[src/rtl/bitwise_logic_pipe.sv]
// Two-stage bitwise logic unit with valid/ready flow control.
// Optional accumulator chaining replaces operand A with the last result.
module bitwise_logic_pipe #(
  parameter int WIDTH = 8
) (
  input  logic             clk,
  input  logic             reset,
  input  logic             inValid,
  output logic             inReady,
  input  logic [2:0]       inOp,
  input  logic             inAcc,
  input  logic [WIDTH-1:0] inA,
  input  logic [WIDTH-1:0] inB,
  output logic             outValid,
  input  logic             outReady,
  output logic [WIDTH-1:0] outY,
  output logic             outZero
);

  localparam logic [2:0] opAnd  = 3'b000;
  localparam logic [2:0] opOr   = 3'b001;
  localparam logic [2:0] opNot  = 3'b010;
  localparam logic [2:0] opNand = 3'b011;
  localparam logic [2:0] opNor  = 3'b100;
  localparam logic [2:0] opXor  = 3'b101;
  localparam logic [2:0] opXnor = 3'b110;
  localparam logic [2:0] opPass = 3'b111;

  typedef struct packed {
    logic [2:0]       op;
    logic             acc;
    logic [WIDTH-1:0] a;
    logic [WIDTH-1:0] b;
  } stageOne_t;

  stageOne_t        s1;
  logic             s1Valid;
  logic             s2Valid;
  logic [WIDTH-1:0] accReg;
  logic [WIDTH-1:0] effA;
  logic [WIDTH-1:0] res;
  logic             s1Adv;
  logic             s2Adv;

  assign outValid = s2Valid;
  assign s2Adv    = s1Valid && (!s2Valid || outReady);
  assign inReady  = !reset && (!s1Valid || s2Adv);
  assign s1Adv    = inValid && inReady;

  // accReg already holds the previous S2 result, so chains run bubble-free
  assign effA = s1.acc ? accReg : s1.a;

  always_comb begin
    res = '0;
    unique case (s1.op)
      opAnd:  res = effA & s1.b;
      opOr:   res = effA | s1.b;
      opNot:  res = ~effA;
      opNand: res = ~(effA & s1.b);
      opNor:  res = ~(effA | s1.b);
      opXor:  res = effA ^ s1.b;
      opXnor: res = ~(effA ^ s1.b);
      opPass: res = s1.b;
    endcase
  end

  always_ff @(posedge clk) begin
    if (reset) begin
      s1      <= '0;
      s1Valid <= 1'b0;
    end else if (s1Adv) begin
      s1.op   <= inOp;
      s1.acc  <= inAcc;
      s1.a    <= inA;
      s1.b    <= inB;
      s1Valid <= 1'b1;
    end else if (s2Adv) begin
      s1Valid <= 1'b0;
    end
  end

  always_ff @(posedge clk) begin
    if (reset) begin
      s2Valid <= 1'b0;
      outY    <= '0;
      outZero <= 1'b0;
      accReg  <= '0;
    end else if (s2Adv) begin
      s2Valid <= 1'b1;
      outY    <= res;
      outZero <= (res == '0);
      accReg  <= res;
    end else if (outReady) begin
      s2Valid <= 1'b0;
    end
  end

endmodule

[config.mk]
export PLATFORM = ihp-sg13g2
export DESIGN_NAME = bitwise_logic_pipe
export DESIGN_NICKNAME = d
export VERILOG_FILES = /design/src/rtl/bitwise_logic_pipe.sv
export SDC_FILE = /design/constraint.sdc
export NUM_CORES = 1
export LEC_CHECK = 0
export BUFFER_PORTS_ARGS = -buffer_cell sg13g2_buf_2
export CAP_MARGIN = 20
export CORE_MARGIN = 24
export CORE_UTILIZATION = 50
export CTS_CLUSTER_DIAMETER = 30
export DETAILED_ROUTE_END_ITERATION = 7
export HOLD_SLACK_MARGIN = 0.06
export PLACE_DENSITY = 0.74
export SYNTH_ARGS = -nofsm -noshare
export SYNTH_HDL_FRONTEND = slang
export SYNTH_SLANG_ARGS = --single-unit
[constraint.sdc]
create_clock -name clk -period 1.5 [get_ports clk]
set_input_delay 0.225 -clock clk [delete_from_list [all_inputs] [get_ports clk]]
set_output_delay 0.225 -clock clk [all_outputs]
set_load 0.02 [all_outputs]
# Word-level counts from Yosys, hierarchy flattened
# Index checks and enable logic that the tools add are counted.
# classes
reduce_logical	12
n_eq_ne	7
n_mux	6
n_bitwise	7
# ops
cell	n
$pmux W8 S8	1
$not A8 Y8	4
$eq A3 B3 Y1 const B	4
$and A8 B8 Y8	1
$logic_not A8 Y1	1
$mux W8	1
$or A8 B8 Y8	1
$xor A8 B8 Y8	1
$eq A3 B2 Y1 const B	2
$mux W1	4
$reduce_bool A2 Y1	2
$eq A3 B1 Y1 const B	1
$logic_and A1 B1 Y1	3
$logic_not A1 Y1	3
$logic_not A3 Y1	1
$logic_or A1 B1 Y1	2
# word_totals
word_cells	40
regBits	31

# Logic depth before layout (Yosys ltp)
# logic_depth
word_depth	7
depth_mapped	8

# Worst setup path after synthesis
# OpenSTA, ideal clock, no wires.
# synth_timing
path_kind	register to register
from	register s2Valid, in the netlist outValid
to	register s1[18] in the netlist's numbering
period_less_slack_ns	1.106
setup_ns	0.122
t_required_ns	1.378
t_arrival_ns	0.984
slack_ns	0.394
path_stages_with_launch	6
path_cell_list	dfrbpq_1 -> nor2b_1 -> a21oi_1 -> nand2_1 -> buf_2 -> mux2_1
# synth_between
elab_chain_cells	6
# synth_rtl
element	line_no	rtl
start, declared	38	logic s2Valid;
start signal, assigned	84	s2Valid <= 1'b0;
start signal, assigned	89	s2Valid <= 1'b1;
start signal, assigned	94	s2Valid <= 1'b0;
$logic_not A1 Y1	46	assign s2Adv = s1Valid && (!s2Valid || outReady);
$logic_or A1 B1 Y1	46	
$logic_and A1 B1 Y1	46	
$logic_or A1 B1 Y1	47	assign inReady = !reset && (!s1Valid || s2Adv);
$logic_and A1 B1 Y1	47	
net inReady	9	output logic inReady,
$logic_and A1 B1 Y1	48	assign s1Adv = inValid && inReady;
end, declared	36	stageOne_t s1;
# The timed path passes the listed nets, and every way through them passes these cells.
# A chain may end at the register's enable or synchronous reset.

# Worst setup path in the final report
# layout_timing
from	register s1[16] in the netlist's numbering
to	register outZero
# layout_between
elab_chain_cells	5
word_cells_on_any_way	10
# layout_rtl
element	line_no	rtl
$mux W8 (*)	51	assign effA = s1.acc ? accReg : s1.a;
$xor A8 B8 Y8 (tied with other cells)	61, 62	
$not A8 Y8, on equally long branches	62, 59, 60	
$pmux W8 S8 (*)	55	unique case (s1.op)
$logic_not A8 Y1 (*)	91	outZero <= (res == '0);
end signal, assigned	91	
end, declared	17	output logic outZero
# Mark *: on every way between the ends. The rest lies on a longest branch, timed or not.

==> impl_metrics.tcl <==
set metrics [dict create \
    dr_wl_metal4_um 266 \
    setup_tns_ns 0 \
    slew_headroom 0.898 \
    postCtsHoldBufs 0 \
    p_per_area_mw_per_mm2 468 \
    stdcell_count 295 \
    dr.pass1.iters 4 \
    crit_chain "buf_1, mux2_1, mux2_1, nand2b_1, nand3_1, or4_1, o21ai_1" \
    cts.clk_slew.worst_paths_ns 0.04 \
    place_hpwl_mm 5.26 \
    rows 21 \
    grt_pass1_vias 1721 \
    endpoint_kind "flop" \
    cts_tree "done" \
    first_iter_violations 137 \
    critPathMostFrequentCell "mux2_1" \
    layout_common_cells "buf_2, dfrbpq_1, tiehi, mux2_1" \
    synth_warnings 1 \
    ctsResizeCount 0 \
    via_per_inst 5.44 \
    cp_slowest_cell "or4_1" \
    htreeDepth 3 \
    drv_fanout 0 \
    place.gp.congestion 0.476 \
    antenna_found_initial 0 \
    finalMaxSlewViolations 0 \
    fin_skew_ns 0.00368 \
    metal2_length_mm 3.68 \
    drive_gt1_frac 0.173 \
    dieArea_mm2 0.0175 \
    finalHoldViolations 0 \
    antenna_cells 0 \
    syn_area_mm2 0.00357 \
    routed_wl_mm 6.60 \
    hp-class "in -> reg" \
    grt_max_degree 9 \
    route.metal3.wl_mm 2.66 \
    postCtsSetupBuffers 0 \
    crit_arrival_ns 1.45 \
    ctsLongestPathBuffers 2 \
    layout_commonest_cell "buf_2" \
    critPathKind "reg -> reg" \
    post-place-cells 285 \
    die_x_um 132 \
    drc 0 \
    worst-endpoint-required_ns 1.60 \
    final_core_util 0.620 \
    irDropWorstVdd_mv 4.41 \
    setup_viol 0 \
    syn_avg_cell_area_um2 16.4 \
    ant_nets 0 \
    cts-root-buf "buf_4" \
    io_pins 35 \
    max_cap_violations 0 \
    numCtsBuffers 9 \
    wl_per_cell_um 22.4 \
    insertion_delay_ns 0.22 \
    core_area_mm2 0.00667 \
    crit_path_max_fanout 8 \
    n_tap_cell 0 \
    rsz0062_at_grt "no" \
    hold_ws_ns 0.170 \
    nets 320 \
    seq_area_frac_synth 0.426 \
    port_buffers 34 \
    grt_pass1_wl_mm 10.7 \
    num_vias 1606 \
    path_buf_inv 1 \
    fillers 373 \
    track_usage 0.0552 \
    start_kind "flop" \
    period_minus_slack_ns 1.35 \
    fin_crit_sh 0.902 \
    netlist_instances 217 \
    clkSinkCount 31 \
    max_freq_mhz 739 \
    worst_slew_pin_slew_ns 0.255 \
    synth.distinct_cells 26 \
    initial_core_util 0.535 \
    cpPeakStageDelay_ns 0.23 \
    ys_ff_latch 31 \
    areaGrowthSynthToFinish_pct 16.0 \
    path_delay_family "simple AND/OR/NAND/NOR gates" \
    status "finished, final reports clean" \
    p_leak_nw 173 \
    die_h_um 132 \
    overflow 0 \
]
[cell type report]
class	instances	area [µm²]	area share
tie	31	225	0.0544
clock buffer	9	131	0.0316
inverter	7	38.1	0.00921
sequential	31	1520	0.367
timing repair buffer	50	430	0.104
clock inverter	1	5.44	0.00132
multi-input combinational	166	1790	0.432
[where the power goes]
group | total [mW] | internal, mW | switching, mW
sequential | 1.22 | 1.19 | 0.0317
clock | 0.417 | 0.221 | 0.196
combinational | 0.300 | 0.152 | 0.147
total | 1.94 | 1.56 | 0.375
[through the flow]
step / instance area [µm²] / total power, mW / setup WS [ns]
after global routing: 4140 / 2.03 / 0.0624
after CTS: 4140 / 1.95 / 0.149
final: 4140 / 1.94 / 0.147
after floorplan: 3780 / 1.47 / 0.394
after detailed placement: 4000 / 1.53 / 0.181
after global placement: 4000 / 1.52 / 0.187
[path summary, 6_finish.rpt]
check                           cells past startpoint                  from              endpoint  slack (ns)
worst max register to register                      7   s1[16]$_SDFFE_PP0P_  outZero$_SDFFE_PP0P_        0.15
worst min register to register                      2  outZero$_SDFFE_PP0P_  outZero$_SDFFE_PP0P_        0.29
worst max-delay path                                7   s1[16]$_SDFFE_PP0P_  outZero$_SDFFE_PP0P_        0.15
worst min-delay path                                3               inValid  s1Valid$_SDFFE_PP0P_        0.17
[synthesized netlist by cell type]
| cell type | instances | share of area |
|---|---|---|
| a221oi_1 | 5 | 0.020 |
| buf_1 | 3 | 0.0061 |
| nor2_2 | 1 | 0.0031 |
| nor3_1 | 8 | 0.020 |
| and2_1 | 12 | 0.031 |
| buf_8 | 1 | 0.0066 |
| buf_4 | 4 | 0.016 |
| nand3_1 | 6 | 0.015 |
| mux2_1 | 30 | 0.15 |
| dfrbpq_1 | 31 | 0.43 |
| nand2b_1 | 6 | 0.015 |
| buf_2 | 2 | 0.0051 |
| or2_1 | 3 | 0.0076 |
| mux2_2 | 1 | 0.0056 |
| or4_1 | 1 | 0.0041 |
| nor2b_1 | 25 | 0.064 |
| a21oi_1 | 5 | 0.013 |
| nor2_1 | 18 | 0.037 |
| nand4_1 | 2 | 0.0061 |
| and3_1 | 1 | 0.0036 |
| nand2b_2 | 3 | 0.012 |
| buf_16 | 2 | 0.025 |
| nand2_1 | 14 | 0.028 |
| tiehi | 1 | 0.0020 |
| o21ai_1 | 25 | 0.064 |
| inv_1 | 7 | 0.011 |
[logic make-up (layout without fill, tap and decap cells)]
logic type             after synthesis  after routing  share of synthesized area
other                                1             31                    0.00204
flip-flops                          31             31                      0.426
AO/OA/AOI/OAI                       35             35                     0.0967
multiplexers                        31             31                      0.158
AND/OR/NAND/NOR                    100            100                      0.247
buffers and inverters               19             67                     0.0702
[routing by layer]
layer   part of all wire  global-route usage
Metal2              0.56               0.148
Metal3              0.40              0.0799
Metal4             0.040             0.00131
Metal5                 0                   0
[registers in the layout, summed over array words and instances (netlist names)]
signal    count
accReg        8
s1           20
outValid      1
s1Valid       1
outZero       1
[worst reg2reg max path, delay by kind of cell (launching register included)]
| kind | cells | stage delay, ns |
|---|---|---|
| compound gates | 1 | 0.09 |
| flops | 1 | 0.20 |
| buf+inv | 1 | 0.21 |
| simple gates | 3 | 0.43 |
| mux | 2 | 0.30 |
Note: power is estimated with default switching activity, not from simulation.
